**config.mk**
```make
export PLATFORM = ihp-sg13g2
export DESIGN_NAME = fifo_bank_ctrl
export DESIGN_NICKNAME = d
export VERILOG_FILES = /design/src/rtl/fifo_bank_pkg.sv /design/src/rtl/fifo_bank_credit.sv /design/src/rtl/fifo_bank_ctrl.sv
export SDC_FILE = /design/constraint.sdc
export NUM_CORES = 1
export LEC_CHECK = 0
export ABC_AREA = 1
export BUFFER_PORTS_ARGS = -buffer_cell sg13g2_buf_1
export CORE_UTILIZATION = 55
export CTS_BUF_LIST = sg13g2_buf_2
export DETAILED_ROUTE_END_ITERATION = 16
export PLACE_DENSITY = 0.88
export SYNTH_ARGS = -nofsm -noshare
export SYNTH_HDL_FRONTEND = slang
export SYNTH_SLANG_ARGS = --single-unit
```
**constraint.sdc**
```tcl
create_clock -name clk -period 1.7 [get_ports clk]
set_clock_uncertainty 0.2 [all_clocks]
set_input_delay 0 -clock clk [delete_from_list [all_inputs] [get_ports clk]]
set_output_delay 0 -clock clk [all_outputs]
set_load 0.005 [all_outputs]
```
**src/rtl/fifo_bank_pkg.sv**
```systemverilog
// Shared types and constants for the IF/OF FIFO bank sequencer.
package fifo_bank_pkg;

    typedef enum logic [1:0] {
        IDLE = 2'd0,
        RUN  = 2'd1,
        DONE = 2'd2
    } state_e;

    // Bit positions inside the 2-bit ctrl / resp buses of the buffer bank
    localparam int WR    = 0;
    localparam int RD    = 1;
    localparam int FULL  = 0;
    localparam int EMPTY = 1;

    localparam int PERF_CNT_W = 16;

    function automatic logic [PERF_CNT_W-1:0] sat_inc(input logic [PERF_CNT_W-1:0] v);
        return (&v) ? v : v + PERF_CNT_W'(1);
    endfunction

endpackage

```
**src/rtl/fifo_bank_credit.sv**
```systemverilog
// Up/down credit counter bounding rows in flight between IF read and OF read.
module fifo_bank_credit #(
    parameter int DEPTH_WIDTH = 2
) (
    input  logic clk,
    input  logic rst,
    input  logic dec,
    input  logic inc,
    output logic has_credit
);

    localparam logic [DEPTH_WIDTH:0] CREDIT_MAX = {1'b1, {DEPTH_WIDTH{1'b0}}};

    logic [DEPTH_WIDTH:0] credit;

    always_ff @(posedge clk or negedge rst) begin
        if (!rst)
            credit <= CREDIT_MAX;
        else if (dec && !inc)
            credit <= credit - 1'b1;
        else if (inc && !dec)
            credit <= credit + 1'b1;
    end

    assign has_credit = (credit != '0);

endmodule

```
**src/rtl/fifo_bank_ctrl.sv**
```systemverilog
// Sequences one tile through the IF bank, PE array and OF bank.
// Optional stall counters enabled by defining FIFO_BANK_CTRL_PERF_EN.
module fifo_bank_ctrl
    import fifo_bank_pkg::*;
#(
    parameter int DEPTH_WIDTH = 2,
    parameter int PE_LATENCY  = 3,
    parameter int ROW_CNT_W   = 8
) (
    input  logic                  clk,
    input  logic                  rst,
    input  logic                  start_i,
    input  logic [ROW_CNT_W-1:0]  num_rows_i,
    input  logic                  src_valid_i,
    output logic                  src_ready_o,
    output logic [1:0]            if_fifo_ctrl,
    input  logic [1:0]            if_fifo_resp,
    output logic [1:0]            of_fifo_ctrl,
    input  logic [1:0]            of_fifo_resp,
    output logic                  pe_valid_o,
    input  logic                  sink_ready_i,
    output logic                  sink_valid_o,
    output logic                  busy_o,
`ifdef FIFO_BANK_CTRL_PERF_EN
    output logic [PERF_CNT_W-1:0] stall_src_o,
    output logic [PERF_CNT_W-1:0] stall_sink_o,
`endif
    output logic                  done_o
);

    state_e               state;
    logic [ROW_CNT_W-1:0] num_rows, rows_in, rows_out, rows_done, rows_done_nxt;
    logic [PE_LATENCY:0]  vld_pipe;
    logic                 run, if_full, if_empty, of_full, of_empty;
    logic                 if_wr, if_rd, of_wr, of_rd, has_credit;

    assign run      = (state == RUN);
    assign if_full  = if_fifo_resp[FULL];
    assign if_empty = if_fifo_resp[EMPTY];
    assign of_full  = of_fifo_resp[FULL];
    assign of_empty = of_fifo_resp[EMPTY];

    assign src_ready_o = run && !if_full && (rows_in < num_rows);
    assign if_wr       = src_valid_i && src_ready_o;
    assign if_rd       = run && !if_empty && has_credit;
    assign of_wr       = vld_pipe[PE_LATENCY];
    assign of_rd       = run && !of_empty && sink_ready_i;
    assign pe_valid_o  = vld_pipe[0];

    always_comb begin
        if_fifo_ctrl     = '0;
        of_fifo_ctrl     = '0;
        if_fifo_ctrl[WR] = if_wr;
        if_fifo_ctrl[RD] = if_rd;
        of_fifo_ctrl[WR] = of_wr;
        of_fifo_ctrl[RD] = of_rd;
    end

    // Completion is judged on the beat itself so done follows the last beat by one cycle
    assign rows_done_nxt = rows_done + ROW_CNT_W'(sink_valid_o);

    fifo_bank_credit #(.DEPTH_WIDTH(DEPTH_WIDTH)) u_credit (
        .clk        (clk),
        .rst        (rst),
        .dec        (if_rd),
        .inc        (of_rd),
        .has_credit (has_credit)
    );

    always_ff @(posedge clk or negedge rst) begin
        if (!rst) begin
            state     <= IDLE;
            num_rows  <= '0;
            rows_in   <= '0;
            rows_out  <= '0;
            rows_done <= '0;
            busy_o    <= 1'b0;
            done_o    <= 1'b0;
        end else begin
            case (state)
                IDLE: begin
                    done_o <= 1'b0;
                    if (start_i) begin
                        state     <= RUN;
                        busy_o    <= 1'b1;
                        num_rows  <= (num_rows_i == '0) ? ROW_CNT_W'(1) : num_rows_i;
                        rows_in   <= '0;
                        rows_out  <= '0;
                        rows_done <= '0;
                    end
                end
                RUN: begin
                    if (if_wr) rows_in  <= rows_in + ROW_CNT_W'(1);
                    if (if_rd) rows_out <= rows_out + ROW_CNT_W'(1);
                    rows_done <= rows_done_nxt;
                    if (rows_done_nxt == num_rows) begin
                        state  <= DONE;
                        busy_o <= 1'b0;
                        done_o <= 1'b1;
                    end
                end
                DONE: begin
                    state  <= IDLE;
                    done_o <= 1'b0;
                end
                default: begin
                    state  <= IDLE;
                    busy_o <= 1'b0;
                    done_o <= 1'b0;
                end
            endcase
        end
    end

    // vld_pipe[0] is the IF read-data valid; the tail lines up with the PE result
    always_ff @(posedge clk or negedge rst) begin
        if (!rst) begin
            vld_pipe     <= '0;
            sink_valid_o <= 1'b0;
        end else begin
            vld_pipe     <= {vld_pipe[PE_LATENCY-1:0], if_rd};
            sink_valid_o <= of_rd;
        end
    end

`ifdef FIFO_BANK_CTRL_PERF_EN
    always_ff @(posedge clk or negedge rst) begin
        if (!rst) begin
            stall_src_o  <= '0;
            stall_sink_o <= '0;
        end else if (state == IDLE && start_i) begin
            stall_src_o  <= '0;
            stall_sink_o <= '0;
        end else if (run) begin
            if (src_valid_i && !src_ready_o) stall_src_o  <= sat_inc(stall_src_o);
            if (!of_empty && !sink_ready_i)  stall_sink_o <= sat_inc(stall_sink_o);
        end
    end
`endif

    a_of_wr_not_full: assert property (@(posedge clk) disable iff (!rst) !(of_wr && of_full));
    a_rows_out_bound: assert property (@(posedge clk) disable iff (!rst) rows_out <= num_rows);

endmodule

```
**ihp-sg13g2_excerpts/config.mk**
```make
# From ihp-sg13g2/config.mk (excerpt)
# A value set with ?= is a default, which the design's own settings replace.
export DONT_USE_CELLS += \
sg13g2_lgcp_1 \
sg13g2_sighold \
sg13g2_slgcp_1 \
sg13g2_dfrbp_2
export IO_PLACER_V ?= Metal2
export IO_PLACER_H ?= Metal3
export CORE_MARGIN ?= 17.5
export PLACE_DENSITY ?= 0.65
export MIN_ROUTING_LAYER    ?= Metal2
export MAX_ROUTING_LAYER    ?= Metal5
```
**ihp-sg13g2_excerpts/tech.lef**
```lef
# From ihp-sg13g2/lef/sg13g2_tech.lef (excerpt)
LAYER Metal1
  TYPE ROUTING ;
  DIRECTION HORIZONTAL ;
  PITCH 0.42 ;
  WIDTH 0.16 ;
END Metal1
LAYER Metal2
  TYPE ROUTING ;
  DIRECTION VERTICAL ;
  PITCH 0.48 ;
  WIDTH 0.20 ;
END Metal2
LAYER Metal3
  TYPE ROUTING ;
  DIRECTION HORIZONTAL ;
  PITCH 0.42 ;
  WIDTH 0.20 ;
END Metal3
LAYER Metal4
  TYPE ROUTING ;
  DIRECTION VERTICAL ;
  PITCH 0.48 ;
  WIDTH 0.20 ;
END Metal4
LAYER Metal5
  TYPE ROUTING ;
  DIRECTION HORIZONTAL ;
  PITCH 0.42 ;
  WIDTH 0.20 ;
END Metal5
# From ihp-sg13g2/lef/sg13g2_stdcell.lef (excerpt)
SITE CoreSite
  CLASS CORE ;
  SIZE 0.48 BY 3.78 ;
END CoreSite
```
**ihp-sg13g2_excerpts/setRC.tcl**
```tcl
# From ihp-sg13g2/setRC.tcl (excerpt)
# Resistance in kohm and capacitance in pF, per um of wire. Final timing uses extracted values instead.
set_layer_rc -layer Metal2 -resistance 2.53519E-03 -capacitance 1.69121E-04
set_layer_rc -layer Metal3 -resistance 1.54329E-03 -capacitance 1.82832E-04
set_layer_rc -layer Metal4 -resistance 6.31424E-04 -capacitance 1.66454E-04
set_layer_rc -layer Metal5 -resistance 6.84051E-04 -capacitance 8.57431E-05
set_wire_rc -signal -resistance 2.07259E-03 -capacitance 1.73072E-04
set_wire_rc -clock -resistance 2.48603E-03 -capacitance 1.44812E-04
```
**ihp-sg13g2_excerpts/cells.lib**
```liberty
/* Parts of the Liberty data used for synthesis and timing (excerpt, values as in the source).
   Cells: for some kinds of gate, the type with the most instances after synthesis (run 1). It also
   covers part of the worst setup path after synthesis (run 1). Some of that path's arcs have their
   delay table, with only the index points near the path's slews and loads. Other cells, attributes
   and tables are omitted. */
/* ihp-sg13g2/lib/sg13g2_stdcell_typ_1p20V_25C.lib */
library (sg13g2_stdcell_typ_1p20V_25C) {
  delay_model : table_lookup;
  capacitive_load_unit (1,pf);
  leakage_power_unit : "1pW";
  time_unit : "1ns";
  voltage_unit : "1V";
  input_threshold_pct_fall : 50;
  input_threshold_pct_rise : 50;
  nom_temperature : 25;
  nom_voltage : 1.2;
  output_threshold_pct_fall : 50;
  output_threshold_pct_rise : 50;
  slew_lower_threshold_pct_fall : 20;
  slew_lower_threshold_pct_rise : 20;
  slew_upper_threshold_pct_fall : 80;
  slew_upper_threshold_pct_rise : 80;
  operating_conditions (sg13g2_stdcell_typ_1p20V_25C) {
    process : 1;
    temperature : 25;
    voltage : 1.2;
  }
  lu_table_template (TIMING_DELAY_7x7ds1) {
    variable_1 : input_net_transition;
    variable_2 : total_output_net_capacitance;
  }
  cell (sg13g2_dfrbpq_1) {
    area : 48.9888;
    cell_leakage_power : 510.516;
    pin (Q) {
      direction : "output";
      function : "IQ";
      timing () {
        related_pin : "CLK";
        timing_sense : non_unate;
        timing_type : rising_edge;
        cell_rise (TIMING_DELAY_7x7ds1) {
          index_1 ("0.0186, 0.0966");
          index_2 ("0.001, 0.0234");
          values ( \
            "0.156312, 0.221556", \
            "0.193883, 0.259702" \
          );
        }
      }
    }
    pin (CLK) {
      direction : "input";
      capacitance : 0.00276968;
      rise_capacitance : 0.00296935;
      fall_capacitance : 0.00253673;
    }
    pin (D) {
      direction : "input";
      capacitance : 0.00141962;
      rise_capacitance : 0.00140953;
      fall_capacitance : 0.00142972;
    }
    pin (RESET_B) {
      direction : "input";
      capacitance : 0.00508666;
      rise_capacitance : 0.00509659;
      fall_capacitance : 0.00507838;
    }
    ff (IQ,IQN) {
      clear : "RESET_B'";
      clocked_on : "CLK";
      next_state : "D";
    }
  }
  cell (sg13g2_inv_1) {
    area : 5.4432;
    cell_leakage_power : 63.0032;
    pin (Y) {
      direction : "output";
      function : "!(A)";
    }
    pin (A) {
      direction : "input";
      capacitance : 0.00286745;
      rise_capacitance : 0.0029192;
      fall_capacitance : 0.00281571;
    }
  }
  cell (sg13g2_nand2_1) {
    area : 7.2576;
    cell_leakage_power : 81.2456;
    pin (Y) {
      direction : "output";
      function : "!(A*B)";
      timing () {
        related_pin : "B";
        timing_sense : negative_unate;
        timing_type : combinational;
        cell_rise (TIMING_DELAY_7x7ds1) {
          index_1 ("0.0186, 0.0966");
          index_2 ("0.001, 0.0234");
          values ( \
            "0.0264791, 0.090237", \
            "0.0522366, 0.133473" \
          );
        }
      }
    }
    pin (A) {
      direction : "input";
      capacitance : 0.00288593;
      rise_capacitance : 0.00292764;
      fall_capacitance : 0.00284422;
    }
    pin (B) {
      direction : "input";
      capacitance : 0.00297812;
      rise_capacitance : 0.00309603;
      fall_capacitance : 0.0028602;
    }
  }
  cell (sg13g2_nor2_2) {
    area : 10.8864;
    pin (Y) {
      direction : "output";
      function : "!(A+B)";
      timing () {
        related_pin : "B";
        timing_sense : negative_unate;
        timing_type : combinational;
        cell_rise (TIMING_DELAY_7x7ds1) {
          index_1 ("0.0966, 0.174");
          index_2 ("0.001, 0.0234");
          values ( \
            "0.0515849, 0.133242", \
            "0.062146, 0.161613" \
          );
        }
      }
    }
    pin (A) {
      direction : "input";
      capacitance : 0.00580332;
      rise_capacitance : 0.0057576;
      fall_capacitance : 0.00584904;
    }
    pin (B) {
      direction : "input";
      capacitance : 0.00560432;
      rise_capacitance : 0.00575112;
      fall_capacitance : 0.00545751;
    }
  }
  cell (sg13g2_xnor2_1) {
    area : 14.5152;
    pin (Y) {
      direction : "output";
      function : "!(A^B)";
      timing () {
        related_pin : "B";
        timing_sense : non_unate;
        timing_type : combinational;
        cell_rise (TIMING_DELAY_7x7ds1) {
          index_1 ("0.0186, 0.0966");
          index_2 ("0.001, 0.0234, 0.039");
          values ( \
            "0.04714, 0.18021, 0.270233", \
            "0.0754391, 0.216223, 0.306536" \
          );
        }
      }
    }
    pin (A) {
      direction : "input";
      capacitance : 0.00562179;
      rise_capacitance : 0.00565498;
      fall_capacitance : 0.0055886;
    }
    pin (B) {
      direction : "input";
      capacitance : 0.00508831;
      rise_capacitance : 0.00510961;
      fall_capacitance : 0.00506701;
    }
  }
}
```
---- Cells and area after synthesis (run 1), for the excerpt's cell types ----
instances and area
  library cell      number  area (um^2)
  nand2_1           53      384.7
  inv_1             38      206.8
  dfrbpq_1          36      1,763.6
  xnor2_1           7       101.6
  nor2_2            3       32.7
  other types (15)  100     905.1
  all cells         237     3,394.4

---- Cell delays on the worst setup path before layout (run 1) ----
Ideal clock, no wire load.
launch
  path kind ............................... reg-to-reg
  clock arrival at the launching flip-flop .. 0.0000 ns
arcs
  library cell  pins      transitions   input slew (ns)  output load (pF)  arc delay (ns)
  dfrbpq_1      CLK -> Q  rise -> rise  0.0000           0.0194            0.2008
  nand3_1       A -> Y    rise -> fall  0.0878           0.0141            0.1519
  nor2_2        B -> Y    fall -> rise  0.1439           0.0088            0.0900
  nand3_1       A -> Y    rise -> fall  0.0747           0.0141            0.1465
  nor2_2        B -> Y    fall -> rise  0.1426           0.0057            0.0772
  nand2_2       A -> Y    rise -> fall  0.0628           0.0130            0.0690
  xnor2_1       B -> Y    fall -> rise  0.0574           0.0065            0.0946
  nand2_1       A -> Y    rise -> fall  0.0883           0.0029            0.0597
  nand2_1       B -> Y    fall -> rise  0.0421           0.0060            0.0495
  nand2_2       B -> Y    rise -> fall  0.0418           0.0110            0.0631
  nand2_2       A -> Y    fall -> rise  0.0527           0.0086            0.0413
  nand2_2       A -> Y    rise -> fall  0.0394           0.0055            0.0438
  nand2_2       A -> Y    fall -> rise  0.0331           0.0057            0.0311
  nand2_2       A -> Y    rise -> fall  0.0293           0.0014            0.0316
end of the path
  arrival time ............................ 1.1501 ns
  required time ........................... 1.3776 ns
  slack ................................... 0.2275 ns

==> run_results.csv, run 1 <==
group,metric,value,unit
placed_design,dp_hpwl,4370,um
drt,via_per_inst,5.70,
floorplan,row_count,20,
sta,finalCriticalPeriod,1620,ps
sta,slew_violations,0,
final_layout,layout_commonest_cell,"nand2_1",
floorplan,die_h,114,um
worst_setup_path,crit_arrival,1560,ps
sta,rsz0062_at_grt,"yes",
floorplan,n_tap_cell,0,
cts,cts_root_buffer,"buf_2",
power,ir_drop,2.87,mV
synthesis,syn_inst,237,
sta,tightest_slew,383,ps
drt,wl_metal4,278,um
drt,routed_wl,6140,um
floorplan,coreArea,0.00591,sq mm
synthesis,syn_avg_cell_area,14.3,sq um
drt,drc_errors,0,
power,power.leakage,137,nW
worst_setup_path,cp-start-kind,"flip-flop",
synthesis,synth_seq_cells,36,
cts,cts_buffer_depth,2,
drt,routed-wl-metal3,2330,um
cts,cts_max_level,3,
global_route,track_usage,0.0704,
sta,relSlewSlack,0.847,
floorplan,design.die.area,0.0129,sq mm
global_route,grt_first_pass_wirelength,9990,um
sta,whs,10.1,ps
floorplan,die_x,114,um
final_layout,most-common-layout-cells,"nand2_1 (52), inv_1 (42), buf_1 (41)",
cts,insertion_delay,250,ps
placed_design,io_buffers,24,
worst_setup_path,end_kind,"flip-flop",
synthesis,netlist_area,0.00339,sq mm
drt,ant_nets,0,
final_layout,num_antenna_cells,0,
sta,fin_crit_sh,0.952,
sta,drv_fanout,0,
worst_hold_path,hp-class,"flip-flop to flip-flop",
synthesis,syn_nets,254,
final_layout,stdcell_area,0.00409,sq mm
global_route,antenna_found_initial,0,
flow_run,drv_cap,0,
cts,clock-sinks,36,
power,p_per_area,690,mW/mm^2
global_route,grt-ovfl-total,0,
floorplan,start_util,0.574,
drt,drt-initial-drc-count,94,
final_layout,layout.nets,319,
drt,dr.pass1.iters,4,
sta,setup_viol,0,
final_layout,layout.cells.non_filler,304,
synthesis,ys_types,20,
final_layout,drive_above_1_share,0.0888,
floorplan,ios,26,
sta,fin_ws,81.0,ps
cts,path_clk_slew,60,ps
placed_design,placed_cells,263,
worst_setup_path,worstPathRequired,1640,ps
worst_setup_path,crit_type,"flip-flop to flip-flop",
final_layout,synthToLayoutAreaGrowth,20.6,%
sta,fmax,0.618,GHz
cts,cts_tree,"done",
global_route,grt_max_degree,9,
drt,vias,1732,
cts,cts-buffers-inserted,9,
drt,wl_metal2,3540,um
placed_design,place_ws,49.7,ps
worst_setup_path,critPathMaxFanout,4,
synthesis,ys_warn_count,1,
run_status,status,"complete, no violations",
drt,wl_per_cell,20.2,um
synthesis,ys_seq_area_frac,0.520,
sta,hold_violations,0,
placed_design,detailed_place.area,0.00358,sq mm
global_route,grt_pass1_vias,1653,
placed_design,gp_congestion,0.486,
layout make-up:
| cell class | count | area, sq um |
|---|---|---|
| flip-flops and latches | 36 | 1770 |
| multi-input cells | 154 | 1360 |
| repair buffers | 63 | 651 |
| clock buffers | 9 | 81.6 |
| clock inverters | 4 | 21.8 |
| fillers | 294 | 1820 |
| inverters | 38 | 207 |
cell usage after synthesis, drive strengths merged:
library cell  number  share of area
buf                9          0.020
a22oi              8          0.026
a21oi             12          0.032
nand3              8          0.021
nand2             60           0.14
o21ai             19          0.051
dfrbpq            36           0.52
nand4              4          0.013
nor3               3         0.0080
xnor2              7          0.030
nand2b             6          0.016
xor2               1         0.0043
a21o               1         0.0037
nor2              23          0.052
nand3b             1         0.0037
inv               38          0.061
nor4               1         0.0032
per-stage QoR:
step	util	power [mW]	setup TNS, ps
after CTS	0.676	2.79	0
final	0.692	2.82	0
after global routing	0.692	2.99	-123
after floorplan	-	2.25	0
after detailed placement	0.606	2.45	0
after global placement	0.606	2.40	0
state kept, by name (all words and copies together) (netlist names), 2 cells and up:
| register | count |
|---|---|
| num_rows | 8 |
| rows_done | 8 |
| u_credit.credit | 3 |
| vld_pipe | 4 |
| state | 2 |
| rows_in | 8 |
worst paths after layout:
path                               from  slack (ps)     endpoint  cells after the start
min in group asynchronous           rst         250   rows_in[4]                      2
setup reg to reg           rows_done[0]          80       busy_o                     14
setup / recovery           rows_done[0]          80       busy_o                     14
hold reg to reg             vld_pipe[0]          10  vld_pipe[1]                      0
hold / removal              vld_pipe[0]          10  vld_pipe[1]                      0
max in group asynchronous           rst         780  num_rows[0]                      3
repair_timing:
action / 4_1_cts / 5_1_grt
resized for setup: 0 / 6
setup buffers: 0 / 9
hold buffers: 19 / 1
endpoints found under the setup margin: 0 / 16
hold endpoints to repair: 30 / 3
critical path, stage by stage (launching register included):
cell      delay, ps
dfrbpq_2        210
nand3_1         150
nor2_2          120
nand3_1         110
buf_4           100
nor2_2           60
nand2_2          70
xnor2_1         110
nand2_1          80
nand2_1          70
nand2_2          80
nand2_2          50
nand2_2          50
nand2_2          30
nand2_2          30
kinds of logic after synthesis:
family,count (synthesis),share of synthesized area
simple gates,106,0.253
buf+inv,47,0.0807
compound gates,40,0.112
flops,36,0.520
xor+xnor,8,0.0342
metal layers:
layer	vias up	global-route usage	part of all wire
Metal5	-	0	0
Metal4	0	0	0.045
Metal3	59	0.0999	0.38
Metal2	765	0.193	0.58
Metal1	908	-	-
where the power goes:
part | total (mW) | switching [mW] | internal, mW
logic | 0.759 | 0.414 | 0.346
clock network | 0.298 | 0.187 | 0.111
registers | 1.77 | 0.162 | 1.60
total | 2.82 | 0.762 | 2.06
(Power assumes the default switching activity.)
==> run 2: changes to the inputs <==
CAP_MARGIN = 5   (was unset)
CELL_PAD_IN_SITES_DETAIL_PLACEMENT = 1   (was unset)
CELL_PAD_IN_SITES_GLOBAL_PLACEMENT = 1   (was unset)
CORE_UTILIZATION = 46   (was 55)
PLACE_DENSITY = 0.93   (was 0.88)
==> run_results.csv, run 2 (same netlist as run 1, synthesis figures left out) <==
group,metric,value,unit
power,power.share.switching,0.301,
floorplan,ios,26,
cts,cts-buffers-inserted,9,
sta,finalCriticalPeriod,1650,ps
sta,fin_ws,47.9,ps
floorplan,n_tap_cell,0,
sta,drv_fanout,0,
final_layout,multiInputGateArea,0.00140,sq mm
sta,relSlewSlack,0.835,
cts,cts_buffer_depth,2,
power,p_total,2.94,mW
cts,cts_max_level,3,
sta,hold_violations,1,
drt,ant_nets,0,
power,p_per_area,713,mW/mm^2
final_layout,most-common-layout-cells,"nand2_1 (47), buf_1 (46), inv_1 (41)",
sta,fin_crit_sh,0.972,
worst_setup_path,r2r_start,"rows_done[0]",
power,power.leakage,171,nW
drt,wl_per_cell,26.0,um
worst_setup_path,crit_start,"rows_done[0]",
worst_setup_path,rrSetupSlack,50,ps
global_route,antenna_found_initial,0,
global_route,grt_pass1_vias,1829,
drt,drt-initial-drc-count,133,
final_layout,num_antenna_cells,0,
worst_hold_path,holdPathStages,0,
sta,rsz0062_at_grt,"yes",
worst_setup_path,end_kind,"flip-flop",
power,ir_drop,8.61,mV
sta,whs,-1.10,ps
worst_hold_path,min_to,"vld_pipe[3]",
placed_design,detailed_place.area,0.00361,sq mm
floorplan,design.die.area,0.0146,sq mm
worst_setup_path,critPathMaxStageDelay,190,ps
worst_setup_path,cp_common_cell,"nand2_2",
drt,drc_errors,0,
worst_setup_path,worstPathRequired,1650,ps
final_layout,seq_area,0.00177,sq mm
sta,tns,0,ps
floorplan,coreArea,0.00711,sq mm
drt,wl_metal2,4850,um
placed_design,gp_congestion,0.469,
worst_setup_path,cp-start-kind,"flip-flop",
placed_design,dp_hpwl,5280,um
worst_setup_path,worstPathCellList,"nand3_1 > nor2_2 > nand3_1 > buf_2 > nor2_2 > nand2_2 > xnor2_1 > nand2_1 > nand2_2 > nand2_2 > nand2_2 > nand2_2 > nand2_2 > nand2_2",
sta,tightest_slew,414,ps
placed_design,placed_cells,266,
global_route,grt-ovfl-total,0,
global_route,grt_max_degree,9,
power,power_switching,0.887,mW
floorplan,row_count,22,
run_status,status,"finished with violations",
floorplan,die_h,121,um
floorplan,die_x,121,um
power,clock_power_share,0.107,
power,p_seq_frac,0.598,
worst_setup_path,crit_buf_inv,1,
final_layout,layout.cells.non_filler,308,
cts,clock-sinks,36,
final_layout,stdcell_area,0.00413,sq mm
cts,cts_tree,"done",
final_layout,fill_cells,508,
power,p_comb_frac,0.294,
drt,routed_wl,8020,um
final_layout,layout_commonest_cell,"nand2_1",
final_layout,drive_above_1_share,0.127,
floorplan,start_util,0.478,
final_layout,layout.nets,323,
drt,via_per_inst,5.90,
placed_design,io_buffers,24,
sta,setup_viol,0,
final_layout,reg_top3,"num_rows x8, rows_done x8, rows_in x8",
drt,routed-wl-metal3,2910,um
cts,insertion_delay,250,ps
worst_setup_path,cp_slowest_cell,"dfrbpq_1",
cts,cts_root_buffer,"buf_2",
placed_design,place_ws,-73.7,ps
drt,dr.pass1.iters,4,
worst_setup_path,crit_family,"simple AND/OR/NAND/NOR gates",
worst_setup_path,regToRegEndpoint,"busy_o",
flow_run,drv_cap,0,
sta,fmax,0.605,GHz
drt,wl_metal4,257,um
worst_setup_path,crit_type,"flip-flop to flip-flop",
worst_setup_path,crit_arrival,1610,ps
power,intPower,2.06,mW
global_route,track_usage,0.0781,
global_route,grt_first_pass_wirelength,12200,um
worst_setup_path,rr_worst_depth,14,
sta,slew_violations,0,
cts,path_clk_slew,70,ps
drt,vias,1816,
worst_hold_path,hp-class,"flip-flop to flip-flop",
final_layout,synthToLayoutAreaGrowth,21.6,%
run_status,violations,"hold timing",
worst_setup_path,critPathMaxFanout,3,
worst_hold_path,min_from,"vld_pipe[2]",
==> run 2: area by class of cell <==
cell class / instances / share of cell area
Sequential cell: 36 / 0.429
Timing Repair Buffer: 67 / 0.157
Clock buffer: 9 / 0.0198
Inverter: 38 / 0.0505
Multi-Input combinational cell: 154 / 0.338
Clock inverter: 4 / 0.00527
==> run 2: worst max path at each step <==
stage                     depth (start not counted)  slack [ps]      to
final                                            14          50  busy_o
after global routing                             14         -80  busy_o
after CTS                                        15          20  busy_o
after detailed placement                         13         -70  busy_o
after global placement                           13         100  busy_o
after floorplan                                  13         230  busy_o
==> run 2: power groups by stage <==
| stage | combinational (mW) | sequential, mW | clock (mW) |
|---|---|---|---|
| finish | 0.867 | 1.76 | 0.315 |
| global route | 0.964 | 1.79 | 0.361 |
| CTS | 0.766 | 1.76 | 0.318 |
| detailed placement | 0.716 | 1.78 | 0 |
| global placement | 0.665 | 1.76 | 0 |
| floorplan | 0.513 | 1.73 | 0 |
==> run 2: layer usage <==
layer	track usage	part of all wire
Metal5	0	0
Metal4	0	0.032
Metal2	0.232	0.60
Metal3	0.0972	0.36
==> run 2: per-stage QoR <==
stage,utilization,hold WS [ps]
5_1_grt,0.581,10.8
4_1_cts,0.567,1.22
3_5_place_dp,0.507,-23.6
3_3_place_gp,0.507,-24.8
6_report,0.581,-1.10
2_1_floorplan,-,-118
==> run 2: timing repair <==
item / CTS / global route
setup buffers: 5 / 7
hold endpoints to repair: 36 / 0
pin swaps: 3 / 7
hold buffers: 17 / 0
gates resized for setup: 2 / 17
endpoints found under the setup margin: 4 / 11
==> run 2: worst reg2reg max path, stage by stage (launching register included) <==
cell and delay [ps]:
dfrbpq_1 190, nand3_1 160, nor2_2 130, nand3_1 110
buf_2 110, nor2_2 60, nand2_2 90, xnor2_1 140
nand2_1 90, nand2_2 50, nand2_2 70, nand2_2 50
nand2_2 50, nand2_2 30, nand2_2 40
